## config.mk

```make
export PLATFORM = ihp-sg13g2
export DESIGN_NAME = uart_rx_frontend_flat
export DESIGN_NICKNAME = d
export VERILOG_FILES = /design/src/rtl/uart_rx_frontend_if.sv /design/src/rtl/uart_rx_frontend.sv /design/src/flat_wrapper.sv
export SDC_FILE = /design/constraint.sdc
export NUM_CORES = 1
export LEC_CHECK = 0
export ABC_CLOCK_PERIOD_IN_PS = 1400
export BUFFER_PORTS_ARGS = -buffer_cell sg13g2_buf_4
export CORE_MARGIN = 17
export CORE_UTILIZATION = 50
export CTS_CLUSTER_DIAMETER = 50
export DETAILED_ROUTE_END_ITERATION = 10
export PLACE_DENSITY = 0.67
export SYNTH_ARGS = -nofsm -noshare
export SYNTH_HDL_FRONTEND = slang
export SYNTH_SLANG_ARGS = --single-unit
```

## constraint.sdc

```tcl
create_clock -name pclk -period 1.4 [get_ports pclk]
set_input_delay 0.07 -clock pclk [delete_from_list [all_inputs] [get_ports pclk]]
set_output_delay 0.07 -clock pclk [all_outputs]
set_load 0.01 [all_outputs]
```

## src/rtl/uart_rx_frontend_if.sv

```systemverilog
// uart_rx_frontend_if: received-byte handshake and status pulses between the UART receiver and its consumer
interface uart_rx_frontend_if;
  logic [7:0] rx_data;
  logic       rx_valid;
  logic       rx_ready;
  logic       frame_err;
  logic       overrun;
  logic       busy;
  modport master (output rx_data, rx_valid, frame_err, overrun, busy, input rx_ready);
  modport slave  (input rx_data, rx_valid, frame_err, overrun, busy, output rx_ready);
endinterface

```

## src/rtl/uart_rx_frontend.sv

```systemverilog
// uart_rx_frontend: 8N1 UART receiver with mid-bit sampling, one-entry valid/ready
// holding register, and single-cycle framing-error / overrun pulses.
module uart_rx_frontend #(
  parameter int CLKS_PER_BIT = 10417
) (
  input  logic               pclk,
  input  logic               Reset,
  input  logic               rx,
  uart_rx_frontend_if.master bus
);
  localparam int CW = $clog2(CLKS_PER_BIT);
  localparam logic [CW-1:0] HALF = CW'(CLKS_PER_BIT / 2 - 1);
  localparam logic [CW-1:0] FULL = CW'(CLKS_PER_BIT - 1);
  typedef enum logic [2:0] {IDLE, START, DATA, STOP, WAIT_HIGH} state_e;
  state_e        state_q, state_d;
  logic [1:0]    sync_q, sync_d;
  logic [CW-1:0] cnt_q, cnt_d;
  logic [2:0]    idx_q, idx_d;
  logic [7:0]    shift_q, shift_d;
  logic [7:0]    data_q, data_d;
  logic          valid_q, valid_d;
  logic          ferr_q, ferr_d;
  logic          ovr_q, ovr_d;
  logic          rx_s, bit_end, stop_end, good, load;
  assign rx_s = sync_q[1];
  always_ff @(posedge pclk or negedge Reset) begin
    if (!Reset) begin
      state_q <= IDLE;
      sync_q  <= 2'b11;
      cnt_q   <= '0;
      idx_q   <= '0;
      shift_q <= '0;
      data_q  <= '0;
      valid_q <= 1'b0;
      ferr_q  <= 1'b0;
      ovr_q   <= 1'b0;
    end else begin
      state_q <= state_d;
      sync_q  <= sync_d;
      cnt_q   <= cnt_d;
      idx_q   <= idx_d;
      shift_q <= shift_d;
      data_q  <= data_d;
      valid_q <= valid_d;
      ferr_q  <= ferr_d;
      ovr_q   <= ovr_d;
    end
  end
  always_comb begin
    state_d = state_q;
    case (state_q)
      IDLE:      state_d = rx_s ? IDLE : START;
      START:     state_d = (cnt_q == HALF) ? (rx_s ? IDLE : DATA) : START;
      DATA:      state_d = (cnt_q == FULL && idx_q == 3'd7) ? STOP : DATA;
      STOP:      state_d = (cnt_q == FULL) ? (rx_s ? IDLE : WAIT_HIGH) : STOP;
      WAIT_HIGH: state_d = rx_s ? IDLE : WAIT_HIGH;
      default:   state_d = IDLE;
    endcase
  end
  // bit_end marks the mid-bit sampling edge of whichever bit is in flight
  always_comb begin
    sync_d   = {sync_q[0], rx};
    bit_end  = (state_q == START) ? (cnt_q == HALF) :
               (state_q == DATA || state_q == STOP) ? (cnt_q == FULL) : 1'b0;
    cnt_d    = (state_q inside {START, DATA, STOP}) && !bit_end ? cnt_q + 1'b1 : '0;
    idx_d    = (state_q == DATA) ? idx_q + 3'(bit_end) : '0;
    shift_d  = shift_q;
    if (state_q == DATA && bit_end) shift_d[idx_q] = rx_s;
    stop_end = (state_q == STOP) && bit_end;
    good     = stop_end && rx_s;
    load     = good && (!valid_q || bus.rx_ready);
    data_d   = load ? shift_q : data_q;
    valid_d  = load || (valid_q && !bus.rx_ready);
    ferr_d   = stop_end && !rx_s;
    ovr_d    = good && valid_q && !bus.rx_ready;
  end
  always_comb begin
    bus.busy      = state_q != IDLE;
    bus.rx_data   = data_q;
    bus.rx_valid  = valid_q;
    bus.frame_err = ferr_q;
    bus.overrun   = ovr_q;
  end
endmodule

```

## src/flat_wrapper.sv

```systemverilog
// flat-port wrapper written by rule: the top's interface ports become plain ports
module uart_rx_frontend_flat 
#(
  parameter int CLKS_PER_BIT = 10417
)
  (pclk, Reset, rx, bus_rx_data, bus_rx_valid, bus_frame_err, bus_overrun, bus_busy, bus_rx_ready);
  uart_rx_frontend_if bus_i ();
  input  logic pclk;
  input  logic Reset;
  input  logic rx;
  output wire logic [$bits(bus_i.rx_data)-1:0] bus_rx_data;
  output wire logic [$bits(bus_i.rx_valid)-1:0] bus_rx_valid;
  output wire logic [$bits(bus_i.frame_err)-1:0] bus_frame_err;
  output wire logic [$bits(bus_i.overrun)-1:0] bus_overrun;
  output wire logic [$bits(bus_i.busy)-1:0] bus_busy;
  input wire logic [$bits(bus_i.rx_ready)-1:0] bus_rx_ready;
  assign bus_rx_data = bus_i.rx_data;
  assign bus_rx_valid = bus_i.rx_valid;
  assign bus_frame_err = bus_i.frame_err;
  assign bus_overrun = bus_i.overrun;
  assign bus_busy = bus_i.busy;
  assign bus_i.rx_ready = bus_rx_ready;
  uart_rx_frontend #(.CLKS_PER_BIT(CLKS_PER_BIT)) u_core (.pclk(pclk), .Reset(Reset), .rx(rx), .bus(bus_i));
endmodule
```

* Word level (Yosys, flattened, before mapping)
Index checks and enable logic that the tools add are counted.
** Storage, ports and cells
- Bits in registers :: 41
- Output and inout bits :: 12
- Logic and storage cells :: 55
** Cells by class
- Add/subtract/negate cells :: 2
- $lt $le $gt $ge :: 2
- Equal/unequal tests :: 7
- Multiplexer cells :: 14
- Reduce and logical (&&, ||, !) cells :: 21
** Operators by type and width (count)
- $pmux 3 s5 :: 1
- $add 14x1->14 const B :: 1
- $eq 14x13->1 const B :: 1
- $eq 14x14->1 const B :: 1
- $mux 14 :: 1
- $mux 3 :: 4
- $logic_and 1x1->1 :: 11
- $bwmux 8 :: 1
- $eq 3x2->1 const B :: 2
- $eq 3x3->1 const B :: 2
- $reduce_bool 3->1 :: 2
- $mux 1 :: 5
- $logic_not 1->1 :: 4
- $lt 3x4->1 const B :: 1
- $add 3x1->3 :: 1
- $demux 1 s3 :: 1
- $eq 3x1->1 const B :: 1
- $ge 3x1->1 const B :: 1
- $logic_not 3->1 :: 1
- $logic_or 1x1->1 :: 3
- $mux 2 :: 1

* Logic depth before layout (Yosys ltp)
Gate-level depths: netlist of run 1.
- Depth after elaboration :: 8
- Mapped depth :: 8
- Depth with buffers taken out :: 5

* Worst setup path after synthesis of run 1
No wires, ideal clock.
- Kind :: register to register
- Start :: reg u_core.cnt_q[0]
- End :: reg u_core.cnt_q[8]
- Library setup time :: 0.121 ns
- Data arrival time :: 1.106 ns
- Data required time :: 1.279 ns
- Setup slack :: 0.174 ns
- Cell stages (with the launch flop) :: 8
- Buffers on the path :: 2
- Clock period less this slack :: 1.226 ns
- Cells stage by stage :: dfrbpq_1 > nor4_2 > nand4_1 > nor3_2 > or3_2 > buf_4 > buf_8 > nor2_1
** Between the ends
- Cells in the longest elaborated chain, start to end :: 6
** Ends and longest elaborated chain
- start: declaration :: RTL line uart_rx_frontend.sv:17 : logic [CW-1:0] cnt_q, cnt_d;
- start signal: assignment :: RTL line uart_rx_frontend.sv:40 : cnt_q <= cnt_d;
- parallel branches: the longest is 5 deep, another holds $add 14x1->14
- $mux 14 (*) :: RTL line uart_rx_frontend.sv:65 : cnt_d = (state_q inside {START, DATA, STOP}) && !bit_end ? cnt_q + 1'b1 : '0;
- via u_core.cnt_d[8] :: RTL line uart_rx_frontend.sv:17
Mark *: on every way through the listed nets, which the timed path passes.
A chain may end at the register's enable or synchronous reset.

* Worst setup path after layout of run 1
- Start :: reg u_core.cnt_q[0]
- End :: reg u_core.cnt_q[9]
Same word-level chain as after synthesis.

==> flow_metrics.py, run 1 <==
metrics = {
    "outcome": {
        "status": "finished clean",
    },
    "synth": {
        "synth_area_um2": 3490,
        "yosys_warnings": 1,
        "synth_top_area_cell": "dfrbpq_1",
        "syn_inst": 176,
        "yosysTopAreaCellShare_pct": 57.5,
        "ys_ff_latch": 41,
        "ys_seq_area_share_pct": 57.5,
        "syn_nets": 180,
        "synth_area_leaders": "dfrbpq_1, mux2_1, nor2_1",
        "synth_area_per_cell_um2": 19.9,
        "synthDistinctLibCells": 28,
    },
    "layout": {
        "stdcell_count": 225,
        "drive_above_1_share_pct": 15.6,
        "final_cell_mix": "dfrbpq_1, nor2_1, buf_4",
        "final_common_cell": "dfrbpq_1",
        "regArea_um2": 2010,
        "multi_input_area_um2": 1400,
        "final_util_pct": 61.1,
        "syn2layout_area_growth_pct": 15.3,
        "diodes": 0,
        "finalNetCount": 224,
        "fillCellCount": 318,
    },
    "floorplan": {
        "nWellTaps": 0,
        "start_util_pct": 53.0,
        "die_area_um2": 13800,
        "core_um2": 6590,
        "fp-row-count": 21,
        "io-pin-count": 16,
        "die_h_um": 118,
        "die_width_um": 118,
    },
    "timing": {
        "worst_slew_pin_slew_ns": 0.268,
        "hold_slack_ns": 0.0523,
        "setup_tns_ns": 0,
        "setup_slack_ns": 0.120,
        "period_needed_ns": 1.28,
        "fmax_ghz": 0.781,
        "maxSlewHeadroom_pct": 89.3,
        "post-route-period-util_pct": 91.4,
        "drv_fanout": 0,
        "skew_ns": 0.00518,
        "slew_viol_final": 0,
        "hold_violations": 0,
        "setup_viol": 0,
    },
    "place": {
        "dp.cells": 205,
        "routabilityCongestion": 0.447,
        "place_hpwl_mm": 3.92,
        "preCtsSetupSlack_ns": 0.0494,
        "io_buffers": 15,
    },
    "power": {
        "intPower_mw": 2.01,
        "p_sw_mw": 0.412,
        "vdd_drop_max_v": 0.00449,
        "swShare_pct": 17.0,
        "pwr-share-clk_pct": 21.3,
        "combPwrFrac_pct": 7.7,
        "pwr-share-seq_pct": 71.0,
        "p_leak_nw": 186,
        "p_per_area_nw_per_um2": 601,
    },
    "setup_path": {
        "timing.rr.start": "u_core.cnt_q[0]",
        "critical_path.max_fanout": 4,
        "path_buf_inv": 2,
        "cp-start-kind": "register",
        "crit_chain": "buf_1 > nand4_1 > nor3_1 > buf_1 > nand2_1 > xor2_1 > nor2_1",
        "cpLargestDelayFamily": "simple AND/OR/NAND/NOR gates",
        "startpoint": "u_core.cnt_q[0]",
        "arrival_ns": 1.39,
        "crit_type": "register to register",
        "critPathSlowestCell": "nor3_1",
        "cpPeakStageDelay_ns": 0.26,
        "crit_required_ns": 1.51,
        "worstSetupEndpointType": "register",
        "crit_top_cell": "buf_1",
    },
    "global_route": {
        "grt_pass1_vias": 1446,
        "grt_pass1_wl_mm": 8.78,
        "overflow": 0,
        "grt_use_total_pct": 5.80,
        "antenna_found_initial": 0,
        "grt_max_degree": 9,
    },
    "run": {
        "maxCapViolCount": 0,
    },
    "cts": {
        "cts.sinks": 41,
        "tritoncts": "done",
        "clk_latency_ns": 0.23,
        "cts_made_buffers": 9,
        "htree_levels": 3,
        "cts_buffer_depth": 2,
        "clk_pin_slew_ns": 0.05,
        "cts_root_buffer": "buf_4",
    },
    "route": {
        "vias": 1351,
        "wire_per_inst_um": 23.1,
        "routed_wl_mm": 5.20,
        "drc": 0,
        "first_iter_violations": 99,
        "vias_per_cell": 6.00,
        "antenna_left": 0,
        "firstDrtPassIters": 4,
    },
    "worst_hold_path": {
        "hold_class": "input pin to asynchronous set/reset pin",
    },
}
-- synthesized netlist by cell type --
library cell	number
nor4_2	1
or3_1	1
a21o_1	1
nor2_1	24
o21ai_1	4
or4_1	1
nand3b_1	3
nand2_1	11
a21oi_1	2
nor4_1	2
xor2_1	6
buf_8	1
nand4_1	9
nor3_1	6
buf_2	2
or3_2	2
inv_2	1
nand2b_1	4
nand3_1	7
dfrbpq_1	41
and2_1	5
xnor2_1	8
nor3_2	1
buf_4	1
inv_1	7
and4_1	5
mux2_1	17
nor2b_1	3
-- per-stage QoR --
step	power, mW	cell area (um2)
6_report	2.42	4030
5_1_grt	2.52	4030
4_1_cts	2.44	3990
3_5_place_dp	1.92	3800
3_3_place_gp	1.91	3800
2_1_floorplan	1.85	3490
-- power by group through the flow --
stage | combinational [mW] | clock (mW) | sequential (mW)
2_1_floorplan | 0.118 | 0 | 1.73
3_3_place_gp | 0.176 | 0 | 1.74
3_5_place_dp | 0.181 | 0 | 1.74
4_1_cts | 0.185 | 0.534 | 1.72
5_1_grt | 0.215 | 0.576 | 1.73
6_report | 0.186 | 0.516 | 1.72
-- path summary, 6_finish.rpt --
check	to	slack (ns)	depth (start not counted)
hold / removal	u_core.cnt_q[5]	0.05	1
min in group pclk	u_core.bus.overrun	0.06	3
hold reg to reg	u_core.sync_q[1]	0.20	0
setup reg to reg	u_core.cnt_q[9]	0.12	7
max in group asynchronous	u_core.bus.rx_data[1]	0.90	3
setup / recovery	u_core.cnt_q[9]	0.12	7
-- worst register-to-register path, stage by stage (launching register included) --
cell and delay (ns):
dfrbpq_1 0.21, buf_1 0.14, nand4_1 0.16, nor3_1 0.26, buf_1 0.16, nand2_1 0.07, xor2_1 0.10, nor2_1 0.05
-- registers in the layout, indices dropped and copies added, names as in the netlist --
name	cells
u_core.bus.frame_err	1
u_core.bus.overrun	1
u_core.bus.rx_data	8
u_core.bus.rx_valid	1
u_core.cnt_q	14
u_core.idx_q	3
u_core.shift_q	8
u_core.state_q	3
u_core.sync_q	2
-- final cells by class --
type | instances | area share (%)
clock buffers | 9 | 3.24
clock inverters | 7 | 0.946
inverters | 8 | 1.13
multi-input cells | 123 | 34.7
flip-flops and latches | 41 | 49.8
repair buffers | 37 | 10.1
-- logic make-up (layout without fill, tap and decap cells) --
group / after synthesis / in the layout / synth area share [%]
and+or+nand+nor: 85 / 85 / 23.1
DFF: 41 / 41 / 57.5
muxes: 17 / 17 / 8.83
xor gates and xnor gates: 14 / 14 / 5.82
buffers and inverters: 12 / 61 / 2.91
AOI/OAI and AO/OA: 7 / 7 / 1.92
-- layer usage --
metal   share of wire, %  vias up  wire length, um  GRT usage [%]
Metal2                58      592             3020           16.1
Metal5                 0        -                0              0
Metal1                 -      734                -              -
Metal3                40       25             2080           8.15
Metal4               1.7        0               87              0
-- repair_timing --
item / CTS / global route
setup endpoints to repair: 0 / 23
hold buffers: 1 / 0
setup buffers: 0 / 3
resized for setup: 0 / 2
endpoints found under the hold margin: 1 / 0
Power figures use the tool's default switching activity.
==> run 2: changes to the inputs <==
- PLACE_DENSITY: 0.67 -> 0.82
==> flow_metrics.py, run 2 (synthesis results as in run 1) <==
metrics = {
    "global_route": {
        "antenna_found_initial": 0,
        "grt_use_total_pct": 5.41,
        "grt_pass1_vias": 1331,
        "grt_pass1_wl_mm": 8.13,
        "overflow": 0,
        "grt_max_degree": 9,
    },
    "outcome": {
        "status": "finished clean",
    },
    "layout": {
        "final_cell_mix": "dfrbpq_1, nor2_1, buf_4",
        "regMostFlops": "u_core.cnt_q",
        "fillCellCount": 340,
        "largest_reg_flops": 14,
        "regArea_um2": 2010,
        "syn2layout_area_growth_pct": 14.2,
        "diodes": 0,
        "multi_input_area_um2": 1390,
        "final_common_cell": "dfrbpq_1",
        "final_util_pct": 60.6,
        "drive_above_1_share_pct": 14.8,
        "finalNetCount": 222,
        "final_area_um2": 3990,
    },
    "timing": {
        "setup_tns_ns": 0,
        "period_needed_ns": 1.31,
        "slew_viol_final": 0,
        "setup_viol": 0,
        "worst_slew_pin_slew_ns": 0.264,
        "hold_violations": 0,
        "fmax_ghz": 0.761,
        "skew_ns": 0.00641,
        "maxSlewHeadroom_pct": 89.5,
        "post-route-period-util_pct": 93.9,
        "drv_fanout": 0,
        "setup_slack_ns": 0.0852,
    },
    "setup_path": {
        "crit_type": "register to register",
        "timing.rr.start": "u_core.cnt_q[0]",
        "crit_chain": "nor4_2 > nand4_1 > buf_1 > or3_2 > nor3_1 > mux2_1",
        "cp-start-kind": "register",
        "rr_endpoint": "u_core.shift_q[2]",
        "rrSetupSlack_ns": 0.09,
        "cpPeakStageDelay_ns": 0.22,
        "critical_path.max_fanout": 6,
        "critPathSlowestCell": "dfrbpq_2",
        "crit_required_ns": 1.51,
        "worstSetupEndpointType": "register",
        "arrival_ns": 1.43,
        "rr_worst_depth": 6,
    },
    "power": {
        "pwr-share-seq_pct": 71.9,
        "pwr-share-clk_pct": 21.3,
        "p_leak_nw": 183,
        "vdd_drop_max_v": 0.00456,
        "p_per_area_nw_per_um2": 604,
        "swShare_pct": 17.0,
        "combPwrFrac_pct": 6.8,
        "intPower_mw": 2.00,
        "p_sw_mw": 0.410,
    },
    "cts": {
        "clk_pin_slew_ns": 0.05,
        "htree_levels": 3,
        "cts_buffer_depth": 2,
        "tritoncts": "done",
        "cts_root_buffer": "buf_4",
        "cts_made_buffers": 9,
        "cts.sinks": 41,
        "clk_latency_ns": 0.23,
    },
    "worst_hold_path": {
        "hold_class": "input pin to asynchronous set/reset pin",
    },
    "route": {
        "first_iter_violations": 73,
        "wire_per_inst_um": 22.3,
        "vias": 1325,
        "vias_per_cell": 5.94,
        "antenna_left": 0,
        "firstDrtPassIters": 4,
        "drc": 0,
        "routed_wl_mm": 4.98,
    },
    "floorplan": {
        "start_util_pct": 53.0,
        "nWellTaps": 0,
        "die_area_um2": 13800,
        "fp-row-count": 21,
        "die_h_um": 118,
        "die_width_um": 118,
        "core_um2": 6590,
        "io-pin-count": 16,
    },
    "place": {
        "io_buffers": 15,
        "place_hpwl_mm": 3.70,
        "routabilityCongestion": 0.447,
        "preCtsSetupSlack_ns": 0.0335,
        "placed_cell_area_um2": 3780,
    },
    "run": {
        "maxCapViolCount": 0,
    },
}
run 2: cell count changes in the layout (fill, tap and decap cells not counted):
cell / before / now
dfrbpq_2: 0 / 1
dfrbpq_1: 41 / 40
buf_8: 1 / 0
nor3_1: 4 / 5
nor3_2: 3 / 2
buf_2: 3 / 2
run 2: stage by stage:
| step | power [mW] | hold slack, ns | std cells |
|---|---|---|---|
| floorplan | 1.85 | 0.121 | 176 |
| global placement | 1.90 | 0.184 | 204 |
| detailed placement | 1.91 | 0.184 | 204 |
| CTS | 2.42 | 0.0480 | 221 |
| global route | 2.50 | 0.0285 | 223 |
| finish | 2.41 | 0.0502 | 223 |
run 2: per-layer routing:
metal / part of all wire (%) / routed length, um / global-route usage, %
Metal2: 57 / 2830 / 14.4
Metal3: 41 / 2060 / 8.00
Metal4: 1.9 / 95 / 0
Metal5: 0 / 0 / 0
run 2: power groups by stage:
stage / clock [mW] / combinational [mW] / sequential [mW]
finish: 0.515 / 0.164 / 1.73
global route: 0.581 / 0.183 / 1.74
CTS: 0.528 / 0.161 / 1.73
detailed placement: 0 / 0.157 / 1.75
global placement: 0 / 0.151 / 1.74
floorplan: 0 / 0.118 / 1.73
run 2: how the worst max path moves through the flow:
stage / startpoint / to
3_3_place_gp: u_core.cnt_q[0] / u_core.cnt_q[12]
6_report: u_core.cnt_q[0] / u_core.shift_q[2]
4_1_cts: u_core.cnt_q[0] / u_core.cnt_q[3]
3_5_place_dp: u_core.cnt_q[0] / u_core.cnt_q[6]
5_1_grt: u_core.cnt_q[2] / u_core.shift_q[2]
2_1_floorplan: u_core.cnt_q[0] / u_core.cnt_q[8]
run 2: area by class of cell:
cell class / instances / area share [%]
clock buffers: 9 / 3.27
clock inverters: 7 / 0.955
inverters: 8 / 1.14
multi-input cells: 123 / 34.9
flip-flops and latches: 41 / 50.4
repair buffers: 35 / 9.41
run 2: critical path: cells and delay by family, from the launching register on:
family / cells / cell delay, ns
buf+inv: 1 / 0.11
flops: 1 / 0.22
mux: 1 / 0.18
simple gates: 4 / 0.69
run 2: repair_timing:
item                       in CTS  in global routing
hold endpoints to repair        1                  0
setup buffers                   0                  2
setup endpoints to repair       0                 25
hold buffers                    1                  0
gates resized for setup         0                  2
==> run 3: changes to the inputs <==
- ABC_AREA: unset -> 1
==> flow_metrics.py, run 3 <==
metrics = {
    "outcome": {
        "status": "finished clean",
    },
    "place": {
        "routabilityCongestion": 0.449,
        "io_buffers": 15,
        "placed_cell_area_um2": 3720,
        "dp.cells": 239,
        "place_hpwl_mm": 3.79,
    },
    "setup_path": {
        "rr_worst_depth": 12,
        "critical_path.max_fanout": 3,
        "path_buf_inv": 8,
        "cpLargestDelayFamily": "buffers and inverters",
        "cpPeakStageDelay_ns": 0.23,
        "critPathSlowestCell": "dfrbpq_2",
        "crit_chain": "inv_8 > nor3_2 > nand3_1 > buf_1 > buf_1 > buf_1 > buf_1 > buf_1 > buf_1 > inv_1 > nor2_1 > nor3_1",
        "cp-start-kind": "register",
        "crit_type": "register to register",
        "worstSetupPathDepth": 12,
        "crit_top_cell": "buf_1",
        "arrival_ns": 1.41,
        "worstSetupEndpointType": "register",
        "crit_required_ns": 1.49,
    },
    "power": {
        "pwr-share-clk_pct": 21.0,
        "p_leak_nw": 173,
        "p_per_area_nw_per_um2": 589,
        "totalPowerFinal_mw": 2.43,
        "combPwrFrac_pct": 7.2,
        "pwr-share-seq_pct": 71.9,
        "p_sw_mw": 0.420,
        "swShare_pct": 17.3,
        "vdd_drop_max_v": 0.00288,
        "intPower_mw": 2.01,
    },
    "layout": {
        "stdcell_count": 276,
        "finalNetCount": 275,
        "fillCellCount": 338,
        "final_cell_mix": "inv_1, dfrbpq_1, nor2_1, buf_1, buf_4",
        "largest_reg_flops": 14,
        "drive_above_1_share_pct": 19.6,
        "regMostFlops": "u_core.cnt_q",
        "final_area_um2": 4120,
        "diodes": 0,
        "final_common_cell": "inv_1",
        "syn2layout_area_growth_pct": 19.9,
    },
    "timing": {
        "slew_viol_final": 0,
        "setup_viol": 0,
        "fmax_ghz": 0.759,
        "worst_slew_pin_slew_ns": 0.229,
        "skew_ns": 0.00428,
        "post-route-period-util_pct": 94.2,
        "rsz0062_at_grt": "true",
        "hold_violations": 0,
        "maxSlewHeadroom_pct": 90.8,
        "period_needed_ns": 1.32,
        "hold_slack_ns": 0.0490,
        "drv_fanout": 0,
    },
    "floorplan": {
        "die_h_um": 117,
        "die_area_um2": 13700,
        "core_um2": 6550,
        "start_util_pct": 52.5,
        "nWellTaps": 0,
        "die_width_um": 117,
        "io-pin-count": 16,
        "fp-row-count": 21,
    },
    "route": {
        "antenna_left": 0,
        "drc": 0,
        "routed_wl_mm": 5.38,
        "vias_per_cell": 5.60,
        "wire_per_inst_um": 19.5,
        "firstDrtPassIters": 4,
        "first_iter_violations": 66,
        "vias": 1545,
    },
    "synth": {
        "synth_area_per_cell_um2": 16.0,
        "synthDistinctLibCells": 21,
        "netlist_top_cells_count": "dfrbpq_1, nor2_1, inv_1",
        "ys_seq_area_share_pct": 58.4,
        "synth_area_um2": 3440,
        "syn_inst": 215,
        "yosysTopAreaCellShare_pct": 58.4,
        "synth_top_area_cell": "dfrbpq_1",
        "synth.most_common_cell": "dfrbpq_1",
        "ys_ff_latch": 41,
        "synth_flop_cell": "dfrbpq_1",
        "yosys_warnings": 1,
        "synth_area_leaders": "dfrbpq_1, nor2_1, nand2_1",
        "syn_nets": 219,
    },
    "cts": {
        "cts_root_buffer": "buf_4",
        "cts_made_buffers": 9,
        "htree_levels": 3,
        "cts_buffer_depth": 2,
        "cts.sinks": 41,
        "clk_latency_ns": 0.23,
        "clk_pin_slew_ns": 0.04,
        "tritoncts": "done",
    },
    "global_route": {
        "grt_use_total_pct": 5.37,
        "grt_pass1_vias": 1434,
        "antenna_found_initial": 0,
        "grt_pass1_wl_mm": 8.06,
        "overflow": 0,
        "grt_max_degree": 9,
    },
    "run": {
        "maxCapViolCount": 0,
    },
    "worst_hold_path": {
        "hold_class": "input pin to asynchronous set/reset pin",
    },
}
-- run 3: cell count changes in the layout (fill, tap and decap cells not counted), sizes merged, moves of 4 or more --
cell   delta
inv      +25
nand2    +20
mux2     -17
buf      +14
nor3     +12
o21ai    +12
nor2      +8
xnor2     -8
nand4     -6
xor2      -6
a21oi     +5
and4      -5
nand3     +4
-- run 3: logic make-up (layout without fill, tap and decap cells) --
| family | Yosys count | count (layout) | share of synthesized area, % |
|---|---|---|---|
| DFF | 41 | 41 | 58.4 |
| and+or+nand+nor | 114 | 114 | 28.7 |
| buffers and inverters | 37 | 98 | 6.86 |
| AOI/OAI and AO/OA | 23 | 23 | 6.07 |
-- run 3: final cells by class --
class	instances	area (um2)	area share (%)
Inverter	33	198	4.80
Clock buffer	9	131	3.17
Clock inverter	7	38.1	0.924
Timing Repair Buffer	49	499	12.1
Multi-Input combinational cell	137	1240	30.0
Sequential cell	41	2020	49.0
-- run 3: power by group through the flow --
stage / combinational [mW] / sequential [mW] / clock (mW)
floorplan: 0.107 / 1.74 / 0
global placement: 0.152 / 1.75 / 0
detailed placement: 0.156 / 1.75 / 0
CTS: 0.160 / 1.73 / 0.524
global route: 0.195 / 1.75 / 0.574
finish: 0.174 / 1.75 / 0.509
-- run 3: final timing paths --
path	slack [ns]	end	from
worst max-delay path	0.08	u_core.cnt_q[6]	u_core.cnt_q[3]
worst max register to register	0.08	u_core.cnt_q[6]	u_core.cnt_q[3]
worst min register to register	0.20	u_core.sync_q[1]	u_core.sync_q[0]
min in group pclk	0.08	u_core.bus.overrun	bus_rx_ready
worst min-delay path	0.05	u_core.cnt_q[8]	Reset
max in group asynchronous	1.05	u_core.cnt_q[1]	Reset
-- run 3: timing repair --
| item | 4_1_cts | 5_1_grt |
|---|---|---|
| gates resized for setup | 1 | 18 |
| endpoints found under the setup margin | 3 | 26 |
| hold buffers | 1 | 0 |
| pin swaps | 0 | 11 |
| cloned | 0 | 0 |
| setup buffers | 0 | 20 |
| hold endpoints to repair | 1 | 0 |
-- run 3: routing by layer --
metal / wire length [um] / track usage [%] / share of wire (%)
Metal2: 2760 / 14.0 / 51
Metal3: 2390 / 8.24 / 44
Metal4: 227 / 0 / 4.2
Metal5: 0 / 0 / 0
-- run 3: worst reg2reg max path, stage by stage, from the launching register on --
cell      delay (ns)
dfrbpq_2        0.23
inv_8           0.03
nor3_2          0.11
nand3_1         0.17
buf_1           0.10
buf_1           0.08
buf_1           0.07
buf_1           0.07
buf_1           0.07
buf_1           0.06
inv_1           0.04
nor2_1          0.03
nor3_1          0.11
-- run 3: metrics by stage --
stage / util [%] / setup slack, ns / setup TNS (ns)
floorplan: - / 0.148 / 0
global placement: 56.8 / 0.0621 / 0
CTS: 59.8 / 0.0368 / 0
global route: 62.9 / -0.0449 / -0.107
finish: 62.9 / 0.0816 / 0
detailed placement: 56.8 / -0.0162 / -0.0264
